File: src/rtl/fetch_stage_pkg.sv
// Shared definitions for the fetch stage: bubble encoding, BTB counter states, BTB entry layout.
package fetch_stage_pkg;

   localparam int unsigned BTB_WAYS   = 4;
   localparam int unsigned BTB_AW_MAX = 64;
   localparam logic [31:0] NOP_INSTR  = 32'h0000_0013;

   typedef enum logic [1:0] {
      CNT_SNT = 2'd0,
      CNT_WNT = 2'd1,
      CNT_WT  = 2'd2,
      CNT_ST  = 2'd3
   } ctr_e;

   // Tag and target are stored at maximum width; narrower configurations zero-extend.
   typedef struct packed {
      logic                  valid;
      logic [BTB_AW_MAX-1:0] tag;
      logic [BTB_AW_MAX-1:0] target;
      ctr_e                  ctr;
   } btb_entry_t;

   function automatic ctr_e ctr_next(input ctr_e c, input logic taken);
      ctr_e n;
      n = c;
      if (taken) begin
         if (c != CNT_ST) n = ctr_e'(c + 2'd1);
      end else begin
         if (c != CNT_SNT) n = ctr_e'(c - 2'd1);
      end
      return n;
   endfunction

endpackage

File: src/rtl/fetch_stage_btb.sv
// 4-way set-associative branch target buffer with 2-bit counters and per-set round-robin replacement.
module fetch_stage_btb
   import fetch_stage_pkg::*;
#(
   parameter int unsigned ADDR_WIDTH = 64,
   parameter int unsigned BTB_SETS   = 16
) (
   input  logic                  i_clk,
   input  logic                  i_arst,
   input  logic [ADDR_WIDTH-1:0] i_pc,
   output logic                  o_taken,
   output logic [ADDR_WIDTH-1:0] o_target,
   output logic [1:0]            o_way,
   input  logic                  i_upd,
   input  logic [ADDR_WIDTH-1:0] i_upd_pc,
   input  logic [ADDR_WIDTH-1:0] i_upd_target,
   input  logic [1:0]            i_upd_way,
   input  logic                  i_upd_taken
);

   localparam int unsigned IDX_W = $clog2(BTB_SETS);
   localparam int unsigned TAG_W = ADDR_WIDTH - 2 - IDX_W;

   btb_entry_t r_mem [BTB_SETS][BTB_WAYS];
   logic [1:0] r_rr  [BTB_SETS];

   logic [IDX_W-1:0]      w_idx;
   logic [IDX_W-1:0]      w_uidx;
   logic [BTB_AW_MAX-1:0] w_tag;
   logic [BTB_AW_MAX-1:0] w_utag;
   logic                  w_uhit;
   logic                  w_unused_bits;

   assign w_idx         = i_pc[2 +: IDX_W];
   assign w_uidx        = i_upd_pc[2 +: IDX_W];
   assign w_tag         = BTB_AW_MAX'(i_pc[ADDR_WIDTH-1 -: TAG_W]);
   assign w_utag        = BTB_AW_MAX'(i_upd_pc[ADDR_WIDTH-1 -: TAG_W]);
   assign w_unused_bits = ^{i_pc[1:0], i_upd_pc[1:0]};

   always_comb begin
      o_taken  = 1'b0;
      o_target = '0;
      o_way    = r_rr[w_idx];
      for (int unsigned w = 0; w < BTB_WAYS; w++) begin
         if (r_mem[w_idx][w].valid && (r_mem[w_idx][w].tag == w_tag)) begin
            o_taken  = r_mem[w_idx][w].ctr[1];
            o_target = r_mem[w_idx][w].target[ADDR_WIDTH-1:0];
            o_way    = 2'(w);
         end
      end
   end

   assign w_uhit = r_mem[w_uidx][i_upd_way].valid && (r_mem[w_uidx][i_upd_way].tag == w_utag);

   always_ff @(posedge i_clk or posedge i_arst) begin
      if (i_arst) begin
         for (int unsigned s = 0; s < BTB_SETS; s++) begin
            r_rr[s] <= '0;
            for (int unsigned w = 0; w < BTB_WAYS; w++) begin
               r_mem[s][w] <= '0;
            end
         end
      end else if (i_upd) begin
         if (w_uhit) begin
            r_mem[w_uidx][i_upd_way].ctr <= ctr_next(r_mem[w_uidx][i_upd_way].ctr, i_upd_taken);
            if (i_upd_taken) r_mem[w_uidx][i_upd_way].target <= BTB_AW_MAX'(i_upd_target);
         end else begin
            r_mem[w_uidx][i_upd_way] <= '{valid:  1'b1,
                                          tag:    w_utag,
                                          target: BTB_AW_MAX'(i_upd_target),
                                          ctr:    (i_upd_taken ? CNT_WT : CNT_WNT)};
            r_rr[w_uidx] <= r_rr[w_uidx] + 2'd1;
         end
      end
   end

endmodule

File: src/rtl/fetch_stage.sv
// RV64 instruction fetch stage: PC, next-PC selection and fetch/decode register.
// Define BTB_EN to enable branch target buffer prediction; otherwise always predicts not-taken.
module fetch_stage
   import fetch_stage_pkg::*;
#(
   parameter int unsigned           ADDR_WIDTH  = 64,
   parameter int unsigned           INSTR_WIDTH = 32,
   parameter int unsigned           BTB_SETS    = 16,
   parameter logic [ADDR_WIDTH-1:0] RESET_PC    = '0
) (
   input  logic                   i_clk,
   input  logic                   i_arst,
   input  logic [INSTR_WIDTH-1:0] i_instr,
   input  logic                   i_instr_valid,
   input  logic                   i_stall_fetch,
   input  logic                   i_flush_dec,
   input  logic                   i_branch_mispred,
   input  logic [ADDR_WIDTH-1:0]  i_pc_new,
   input  logic                   i_btb_update,
   input  logic [ADDR_WIDTH-1:0]  i_pc_exec,
   input  logic [ADDR_WIDTH-1:0]  i_pc_target_exec,
   input  logic [1:0]             i_btb_way_exec,
   input  logic                   i_branch_taken_exec,
   output logic [ADDR_WIDTH-1:0]  o_imem_addr,
   output logic [INSTR_WIDTH-1:0] o_instruction,
   output logic [ADDR_WIDTH-1:0]  o_pc,
   output logic [ADDR_WIDTH-1:0]  o_pc_plus4,
   output logic [ADDR_WIDTH-1:0]  o_pc_target_pred,
   output logic [1:0]             o_btb_way,
   output logic                   o_branch_pred_taken
);

   logic [ADDR_WIDTH-1:0]  r_pc;
   logic [INSTR_WIDTH-1:0] r_instr;
   logic [ADDR_WIDTH-1:0]  r_fd_pc;
   logic [ADDR_WIDTH-1:0]  r_fd_pc_plus4;
   logic [ADDR_WIDTH-1:0]  r_fd_target;
   logic [1:0]             r_fd_way;
   logic                   r_fd_taken;

   logic [ADDR_WIDTH-1:0]  w_pc_plus4;
   logic                   w_pred_taken;
   logic [ADDR_WIDTH-1:0]  w_pred_target;
   logic [1:0]             w_pred_way;

   assign w_pc_plus4 = r_pc + ADDR_WIDTH'(4);

`ifdef BTB_EN
   fetch_stage_btb #(
      .ADDR_WIDTH (ADDR_WIDTH),
      .BTB_SETS   (BTB_SETS)
   ) u_btb (
      .i_clk        (i_clk),
      .i_arst       (i_arst),
      .i_pc         (r_pc),
      .o_taken      (w_pred_taken),
      .o_target     (w_pred_target),
      .o_way        (w_pred_way),
      .i_upd        (i_btb_update),
      .i_upd_pc     (i_pc_exec),
      .i_upd_target (i_pc_target_exec),
      .i_upd_way    (i_btb_way_exec),
      .i_upd_taken  (i_branch_taken_exec)
   );
`else
   logic w_unused_upd;
   assign w_pred_taken  = 1'b0;
   assign w_pred_target = '0;
   assign w_pred_way    = '0;
   assign w_unused_upd  = ^{i_btb_update, i_pc_exec, i_pc_target_exec, i_btb_way_exec, i_branch_taken_exec};
`endif

   // Redirect wins over stall; a cache miss holds the PC like a stall does.
   always_ff @(posedge i_clk or posedge i_arst) begin
      if (i_arst) begin
         r_pc <= RESET_PC;
      end else if (i_branch_mispred) begin
         r_pc <= i_pc_new;
      end else if (!i_stall_fetch && i_instr_valid) begin
         r_pc <= w_pred_taken ? w_pred_target : w_pc_plus4;
      end
   end

   always_ff @(posedge i_clk or posedge i_arst) begin
      if (i_arst) begin
         r_instr       <= INSTR_WIDTH'(NOP_INSTR);
         r_fd_pc       <= '0;
         r_fd_pc_plus4 <= '0;
         r_fd_target   <= '0;
         r_fd_way      <= '0;
         r_fd_taken    <= 1'b0;
      end else if (i_flush_dec || (!i_stall_fetch && !i_instr_valid)) begin
         r_instr       <= INSTR_WIDTH'(NOP_INSTR);
         r_fd_pc       <= '0;
         r_fd_pc_plus4 <= '0;
         r_fd_target   <= '0;
         r_fd_way      <= '0;
         r_fd_taken    <= 1'b0;
      end else if (!i_stall_fetch) begin
         r_instr       <= i_instr;
         r_fd_pc       <= r_pc;
         r_fd_pc_plus4 <= w_pc_plus4;
         r_fd_target   <= w_pred_target;
         r_fd_way      <= w_pred_way;
         r_fd_taken    <= w_pred_taken;
      end
   end

   assign o_imem_addr         = r_pc;
   assign o_instruction       = r_instr;
   assign o_pc                = r_fd_pc;
   assign o_pc_plus4          = r_fd_pc_plus4;
   assign o_pc_target_pred    = r_fd_target;
   assign o_btb_way           = r_fd_way;
   assign o_branch_pred_taken = r_fd_taken;

endmodule

File: config.mk
export PLATFORM = ihp-sg13g2
export DESIGN_NAME = fetch_stage
export DESIGN_NICKNAME = d
export VERILOG_FILES = /design/src/rtl/fetch_stage_pkg.sv /design/src/rtl/fetch_stage_btb.sv /design/src/rtl/fetch_stage.sv
export SDC_FILE = /design/constraint.sdc
export NUM_CORES = 1
export LEC_CHECK = 0
export CAP_MARGIN = 20
export CORE_UTILIZATION = 33
export CTS_CLUSTER_SIZE = 5
export DETAILED_ROUTE_END_ITERATION = 8
export DONT_BUFFER_PORTS = 1
export HOLD_SLACK_MARGIN = 0.05
export PLACE_DENSITY = 0.6
export SLEW_MARGIN = 10
export SYNTH_ARGS = -nofsm -noshare
export SYNTH_HDL_FRONTEND = slang
export SYNTH_SLANG_ARGS = --single-unit
File: constraint.sdc
create_clock -name i_clk -period 6.1 [get_ports i_clk]
set_input_delay 1.22 -clock i_clk [delete_from_list [all_inputs] [get_ports i_clk]]
set_output_delay 1.22 -clock i_clk [all_outputs]
set_load 0.05 [all_outputs]
==> flow_summary.ini, run 1 <==
[power]
p_comb_frac = 0.055
peakVddDrop_mv = 2.42
p_int_mw = 3.39
swShare = 0.212
finalPower_mw = 4.30
clkPwrFrac = 0.416
pwr-share-seq = 0.529
p_per_area_nw_per_um2 = 187
p_sw_mw = 0.911
leakage_nw = 2610

[clock_tree]
postCtsHoldBufs = 0
worstSkewPairLatency_ns = 0.32
cts.sinks = 222
clock_path_buffers = 3
htreeDepth = 3
clkTransAtPathRegs_ns = 0.02
numCtsBuffers = 54
cts_setup_buffers = 0
cts_resized = 0
cts-root-buf = buf_8
tritoncts = done

[timing]
skew_ns = 0.00990
fmax_ghz = 0.347
fin_crit_sh = 0.473
finalCriticalPeriod_ns = 2.88
hold_viol = 0
drv_fanout = 0
slew_headroom = 0.807
slew_viol_final = 0
setup_tns_ns = 0
worst_pin_slew_ns = 0.483
finalSetupViolCount = 0
hold_slack_ns = 0.285
rsz0062_at_grt = no

[routing]
wl_metal3_mm = 26.0
dr_wl_metal4_mm = 2.06
wl_per_cell_um = 39.5
totalWireLength_mm = 53.6
drt_iter0_markers = 561
antenna_left = 0
drt-metal2-wl_mm = 25.5
dr.pass1.iters = 5
viasPerCell = 6.82
drc = 0
dr_total_vias = 9257

[worst_setup_path]
reg2reg_from = o_imem_addr[3]
worst_ep_required_time_ns = 6.30
crit_family = simple AND/OR/NAND/NOR gates
ff2ff_setup_slack_ns = 3.22
ff2ff_path_depth = 10
crit_start = o_imem_addr[3]
worst-setup-path-type = reg -> reg
cp.depth = 10
worst_path_most_repeated_cell = buf_1
end_kind = flip-flop
crit_path_top_delay_cell = nand3_1
endpoint = o_pc_plus4[54]
startpoint_type = flip-flop
crit_arrival_ns = 3.08
slowest_delay_ns = 0.46
critPathMaxFanout = 8
path_cells = nand4_1 > buf_1 > nor4_2 > nand3_1 > buf_1 > buf_1 > buf_1 > buf_1 > or4_1 > nand3_1
cp_num_buf_inv = 5
r2r_end = o_pc_plus4[54]

[global_routing]
grtUsageTotal = 0.0831
grt_pass1_vias = 9568
grt_max_degree = 156
grt_pass1_wl_mm = 77.4
grt-ovfl-total = 0
antenna_found_initial = 0

[synthesis]
syn_avg_cell_area_um2 = 16.1
synthFlopType = dfrbpq_1
yosys.cell_types.count = 31
yosysSeqAreaShare = 0.519
synthTopCellsByCount = 222 x dfrbpq_1, 153 x buf_1, 138 x nand2_1, 114 x inv_1, 110 x o21ai_1
postSynthCellCount = 1303
yosys.cell_count.top_type = dfrbpq_1
synth_top_cell_area_share = 0.519
ys_ff_latch = 222
synth_area_um2 = 21000
yosysTopAreaCell = dfrbpq_1
ys_warn_count = 1
synth_area_leaders = dfrbpq_1 52%, a22oi_1 5.3%, buf_1 5.3%

[floorplan]
tapCellCount = 0
die_w_um = 287
row_count = 66
start_util = 0.334
die_area_um2 = 82400
die_h_um = 287
ioPinCount = 525
core-area_um2 = 62700

[run_status]
status = finished, final reports clean

[finish]
regArea_um2 = 10900
layout.nets = 1590
antenna_cells = 0
multi_input_area_um2 = 7650
syn2layout_area_growth_pct = 10.0
fill_cells = 3932
drive_gt1_frac = 0.0493

[run]
max-cap-violations = 0

[worst_hold_path]
hold_class = reg -> reg

[place]
hpwlAfterDp_mm = 42.1
portBuffers = 0
gp_congestion = 0.578
## power by group through the flow
| stage | logic, mW | clock network, mW | registers [mW] |
|---|---|---|---|
| floorplan | 0.220 | 0 | 2.28 |
| global placement | 0.231 | 0 | 2.29 |
| detailed placement | 0.235 | 0 | 2.29 |
| CTS | 0.236 | 1.81 | 2.28 |
| global route | 0.262 | 1.87 | 2.29 |
| finish | 0.237 | 1.79 | 2.28 |
## stage by stage
step / utilization / std cells / setup slack [ns] / instance area [um^2]
floorplan: - / 1369 / 0.914 / 21400
global placement: 0.329 / 1300 / 3.03 / 20600
detailed placement: 0.329 / 1300 / 3.01 / 20600
CTS: 0.367 / 1358 / 3.18 / 23100
global route: 0.367 / 1358 / 2.94 / 23100
finish: 0.367 / 1358 / 3.22 / 23100
## per-layer routing
layer	up-vias	GRT usage	share of wire
Metal4	2	0.00734	0.038
Metal2	4454	0.185	0.48
Metal1	4587	-	-
Metal3	214	0.144	0.49
Metal5	-	0	0.000056
## logic make-up (layout without fill, tap and decap cells)
logic type      count (synthesis)  count (layout)  synth area share
buf+inv                       321             310             0.116
mux                             3               3           0.00260
xor+xnor                       69              69            0.0478
flops                         222             222             0.519
simple gates                  455             455             0.205
other cells                     1              67          0.000346
compound gates                232             232             0.110
## cells in the final DEF, fill, tap and decap left out, types with 4 or more instances in the layout
cell type | Yosys | final
buf_8 | 7 | 10
tielo | 1 | 67
nand4_1 | 49 | 49
nor2_1 | 18 | 18
inv_1 | 114 | 114
nand3_1 | 104 | 104
and2_1 | 26 | 26
xor2_1 | 43 | 43
dfrbpq_1 | 222 | 222
and4_1 | 7 | 7
nor2b_1 | 31 | 31
buf_1 | 153 | 136
nor3_1 | 14 | 14
nor4_1 | 9 | 9
nand2_1 | 138 | 138
nor4_2 | 4 | 4
and3_1 | 6 | 6
a21oi_1 | 14 | 14
xnor2_1 | 26 | 26
a21o_1 | 5 | 5
a22oi_1 | 103 | 103
or4_1 | 37 | 37
buf_16 | 0 | 48
o21ai_1 | 110 | 110
## layout make-up
class / instances / share of cell area
Inverter: 114 / 0.0269
Timing Repair Buffer: 138 / 0.0436
Multi-Input combinational cell: 759 / 0.332
Sequential cell: 222 / 0.472
Tie cell: 67 / 0.0211
Clock buffer: 58 / 0.105
## worst min-delay path by stage
stage,startpoint,endpoint,slack (ns),cells after the start
2_1_floorplan,o_instruction[0],o_instruction[0],0.26,2
3_3_place_gp,o_instruction[1],o_instruction[1],0.27,2
3_5_place_dp,o_instruction[1],o_instruction[1],0.28,2
4_1_cts,o_instruction[1],o_instruction[1],0.29,2
5_1_grt,o_instruction[1],o_instruction[1],0.30,2
6_report,o_instruction[1],o_instruction[1],0.28,2
## flip-flops by register name, indices dropped and copies added (netlist names)
name,flops
o_pc_plus4,62
o_imem_addr,64
o_instruction,32
o_pc,64
## tightest hold or removal path, stage by stage, from the launching register on
cell      delay [ns]
dfrbpq_1        0.17
nand2_1         0.04
o21ai_1         0.04
Note: power is estimated with default switching activity, not from simulation.
==> run 2: changes to the inputs <==
==> constraint.sdc (replaced) <==
create_clock -name i_clk -period 2.9 [get_ports i_clk]
set_input_delay 0.58 -clock i_clk [delete_from_list [all_inputs] [get_ports i_clk]]
set_output_delay 0.58 -clock i_clk [all_outputs]
set_load 0.05 [all_outputs]
==> run 2 against run 1 <==
  * Wire length grew 1.5%
  * Via count grew 1.6%
  * Register-to-register slack lost 2.7 ns
  * Fmax grew 20%
  * First-iteration DRC count grew 22%
  * Cell count grew 2.6%
  * Global-route usage grew 0.16 points
  * Largest power group unchanged
  * Sequential share of layout area shrank 0.67 points
  * Clock skew is essentially flat
  * Largest cell class unchanged
  * Clock power grew 110%
==> flow_summary.ini, run 2 (synthesized netlist as in run 1, its figures left out) <==
[place]
hpwlAfterDp_mm = 42.8
portBuffers = 0
gp_congestion = 0.574
placed_area_um2 = 21000

[timing]
slew_headroom = 0.813
skew_ns = 0.00963
worst_pin_slew_ns = 0.470
hold_viol = 0
drv_fanout = 0
finalCriticalPeriod_ns = 2.40
hold_slack_ns = 0.281
rsz0062_at_grt = no
finalSetupViolCount = 0
fin_crit_sh = 0.827
setup_tns_ns = 0
slew_viol_final = 0
fmax_ghz = 0.417

[clock_tree]
cts.sinks = 222
clock_path_buffers = 3
htreeDepth = 3
numCtsBuffers = 54
cts_setup_buffers = 0
worstSkewPairLatency_ns = 0.34
cts_resized = 0
postCtsHoldBufs = 0
cts-root-buf = buf_8
clkTransAtPathRegs_ns = 0.02
tritoncts = done

[floorplan]
start_util = 0.334
tapCellCount = 0
die_area_um2 = 82400
die_h_um = 287
die_w_um = 287
core-area_um2 = 62700
ioPinCount = 525
row_count = 66

[routing]
dr.pass1.iters = 5
dr_wl_metal4_mm = 1.38
totalWireLength_mm = 54.4
wl_metal3_mm = 26.1
viasPerCell = 6.75
antenna_left = 0
drt-metal2-wl_mm = 26.9
dr_total_vias = 9403
drt_iter0_markers = 687
drc = 0
wl_per_cell_um = 39.0

[global_routing]
grt_max_degree = 156
grt_pass1_vias = 9581
grt_pass1_wl_mm = 78.1
grtUsageTotal = 0.0847
grt-ovfl-total = 0
antenna_found_initial = 0

[finish]
final_common_cell = dfrbpq_1
drive_gt1_frac = 0.0596
final_core_util = 0.373
syn2layout_area_growth_pct = 11.6
final_cell_mix = 222 x dfrbpq_1, 156 x buf_1, 138 x nand2_1, 113 x inv_1, 110 x o21ai_1
layout.nets = 1625
post-route-cell-area_um2 = 23400
antenna_cells = 0

[worst_setup_path]
critPathMaxFanout = 8
worst-setup-path-type = reg -> reg
end_kind = flip-flop
startpoint_type = flip-flop
crit_arrival_ns = 2.61
worst_ep_required_time_ns = 3.11

[power]
finalPower_mw = 9.06
p_per_area_nw_per_um2 = 387
leakage_nw = 2590
peakVddDrop_mv = 6.83

[run_status]
status = finished, final reports clean

[run]
max-cap-violations = 0

[worst_hold_path]
hold_class = reg -> reg
run 2: where the power goes:
group	switching (mW)	internal (mW)	total [mW]
clock	1.12	2.64	3.76
sequential	0.376	4.35	4.73
combinational	0.420	0.156	0.576
total	1.91	7.15	9.06
run 2: area by class of cell:
| class | count | area [um^2] |
|---|---|---|
| inverters | 114 | 622 |
| fillers | 3923 | 39400 |
| clock buffers | 58 | 2410 |
| repair buffers | 173 | 1340 |
| tie cells | 67 | 486 |
| multi-input cells | 759 | 7650 |
| flip-flops and latches | 222 | 10900 |
run 2: metrics by stage:
stage	setup WS [ns]	instances
floorplan	0.207	1369
global placement	0.526	1334
detailed placement	0.433	1335
CTS	0.471	1393
global route	0.332	1393
finish	0.501	1393
run 2: routing by layer:
metal | up-vias | share of wire | global-route usage
Metal1 | 4665 | - | -
Metal2 | 4533 | 0.49 | 0.196
Metal3 | 205 | 0.48 | 0.146
Metal4 | 0 | 0.025 | 0.00151
Metal5 | - | 0 | 0
run 2: final timing paths:
kind | start | endpoint | slack, ns | cells past startpoint
max | o_imem_addr[9] | o_imem_addr[53] | 0.50 | 7
min in group asynchronous | i_arst | o_pc_plus4[3] | 0.57 | 2
min reg2reg | o_instruction[4] | o_instruction[4] | 0.28 | 2
max in group asynchronous | i_arst | o_instruction[0] | 1.65 | 5
max reg2reg | o_imem_addr[9] | o_imem_addr[53] | 0.50 | 7
min | o_instruction[4] | o_instruction[4] | 0.28 | 2
run 2: critical path: stages (launching register included):
cell	delay (ns)
dfrbpq_1	0.38
nand4_1	0.33
nor4_2	0.42
nand3_1	0.50
buf_4	0.20
buf_1	0.16
or4_1	0.23
nand3_1	0.05
==> run 3: changes to the inputs <==
==> constraint.sdc (replaced) <==
create_clock -name i_clk -period 2.4 [get_ports i_clk]
set_input_delay 0.48 -clock i_clk [delete_from_list [all_inputs] [get_ports i_clk]]
set_output_delay 0.48 -clock i_clk [all_outputs]
set_load 0.05 [all_outputs]
==> run 3 against run 2 <==
  * Critical path depth rose by 1
  * Core utilization rose by 0.33 points
  * Wire length barely moved
  * First-iteration DRC count rose by 2.6%
  * Cell count rose by 1.9%
  * Clock skew rose by 0.0095 ns
  * Critical endpoint is now o_pc_plus4[58]
  * Clock-buffer cell count did not move
  * Worst hold slack got worse by 0.045 ns
  * Global-route usage barely moved
==> flow_summary.ini, run 3 (synthesized netlist as in run 1, its figures left out) <==
[run_status]
status = finished, final reports clean

[power]
leakage_nw = 2580
peakVddDrop_mv = 4.79
p_per_area_nw_per_um2 = 465
finalPower_mw = 11.0

[floorplan]
tapCellCount = 0
die_w_um = 287
ioPinCount = 525
core-area_um2 = 62700
die_area_um2 = 82400
die_h_um = 287
row_count = 66
start_util = 0.334

[timing]
skew_ns = 0.0191
drv_fanout = 0
fin_crit_sh = 0.832
setup_tns_ns = 0
rsz0062_at_grt = no
finalSetupViolCount = 0
slew_viol_final = 0
finalCriticalPeriod_ns = 2.00
slew_headroom = 0.798
hold_slack_ns = 0.236
worst_pin_slew_ns = 0.505
fmax_ghz = 0.501
hold_viol = 0

[place]
hpwlAfterDp_mm = 43.1
gp_congestion = 0.581
placed_area_um2 = 21200
portBuffers = 0

[run]
max-cap-violations = 0

[finish]
drive_gt1_frac = 0.0592
layout.nets = 1651
post-route-cell-area_um2 = 23600
final_core_util = 0.376
final_cell_mix = 222 x dfrbpq_1, 181 x buf_1, 138 x nand2_1, 113 x inv_1, 110 x o21ai_1
syn2layout_area_growth_pct = 12.6
antenna_cells = 0
final_common_cell = dfrbpq_1

[clock_tree]
cts.sinks = 222
cts-root-buf = buf_8
cts_resized = 0
cts_setup_buffers = 0
htreeDepth = 3
worstSkewPairLatency_ns = 0.34
clock_path_buffers = 3
clkTransAtPathRegs_ns = 0.02
numCtsBuffers = 54
postCtsHoldBufs = 0
tritoncts = done

[global_routing]
metal4_usage = 0
grt-busiest-layer = Metal2
grt_pass1_wl_mm = 78.8
antenna_found_initial = 0
grtUsagemetal2 = 0.198
grtUsageTotal = 0.0851
grt_max_degree = 156
grt_use_metal3 = 0.147
grt-ovfl-total = 0
grt_pass1_vias = 9803

[worst_setup_path]
worst_ep_required_time_ns = 2.59
critPathMaxFanout = 8
end_kind = flip-flop
worst-setup-path-type = reg -> reg
startpoint_type = flip-flop
crit_arrival_ns = 2.19

[routing]
drt_iter0_markers = 705
dr.pass1.iters = 4
drc = 0
dr_total_vias = 9378
wl_per_cell_um = 38.3
viasPerCell = 6.61
totalWireLength_mm = 54.4
antenna_left = 0

[worst_hold_path]
hold_class = in -> reg
-- run 3: changes by cell type in the layout (fill, tap and decap cells not counted) --
cell / previous run / this run
buf_4: 1 / 3
inv_2: 1 / 0
buf_1: 156 / 181
buf_2: 13 / 12
inv_4: 0 / 1
-- run 3: area by class of cell --
type                       count  area (um^2)
inverter                     114          626
fill                        3906        39200
timing repair buffer         199         1540
sequential                   222        10900
multi-input combinational    759         7650
clock buffer                  58         2410
tie                           67          486
-- run 3: final timing paths --
kind                             startpoint                to  slack [ns]  depth (start not counted)
setup / recovery            o_imem_addr[18]    o_pc_plus4[58]        0.40                          8
hold / removal                   i_instr[1]  o_instruction[1]        0.24                          1
setup reg to reg            o_imem_addr[18]    o_pc_plus4[58]        0.40                          8
hold reg to reg            o_instruction[0]  o_instruction[0]        0.29                          2
max in group asynchronous            i_arst          o_pc[25]        1.37                          4
min in group asynchronous            i_arst           o_pc[0]        0.31                          1
-- run 3: per-stage QoR --
step	cells	worst slack [ns]
4_1_cts	1419	0.320
3_5_place_dp	1361	0.349
3_3_place_gp	1361	0.373
6_report	1419	0.403
5_1_grt	1419	0.122
2_1_floorplan	1369	0.736
-- run 3: critical path, stage by stage (launching register included) --
cell	delay, ns
dfrbpq_1	0.18
nand4_1	0.33
nor4_2	0.35
buf_2	0.21
nand3_1	0.17
buf_2	0.17
buf_1	0.17
o21ai_1	0.13
nand4_1	0.15
-- run 3: per-layer routing --
metal	up-vias	wire, um
Metal3	195	26500
Metal4	0	1180
Metal5	-	0
Metal1	4717	-
Metal2	4466	26800
-- run 3: power by group --
| part | switching (mW) | total, mW | internal [mW] |
|---|---|---|---|
| Sequential | 0.358 | 5.62 | 5.26 |
| Combinational | 0.606 | 0.804 | 0.198 |
| Clock | 1.36 | 4.55 | 3.19 |
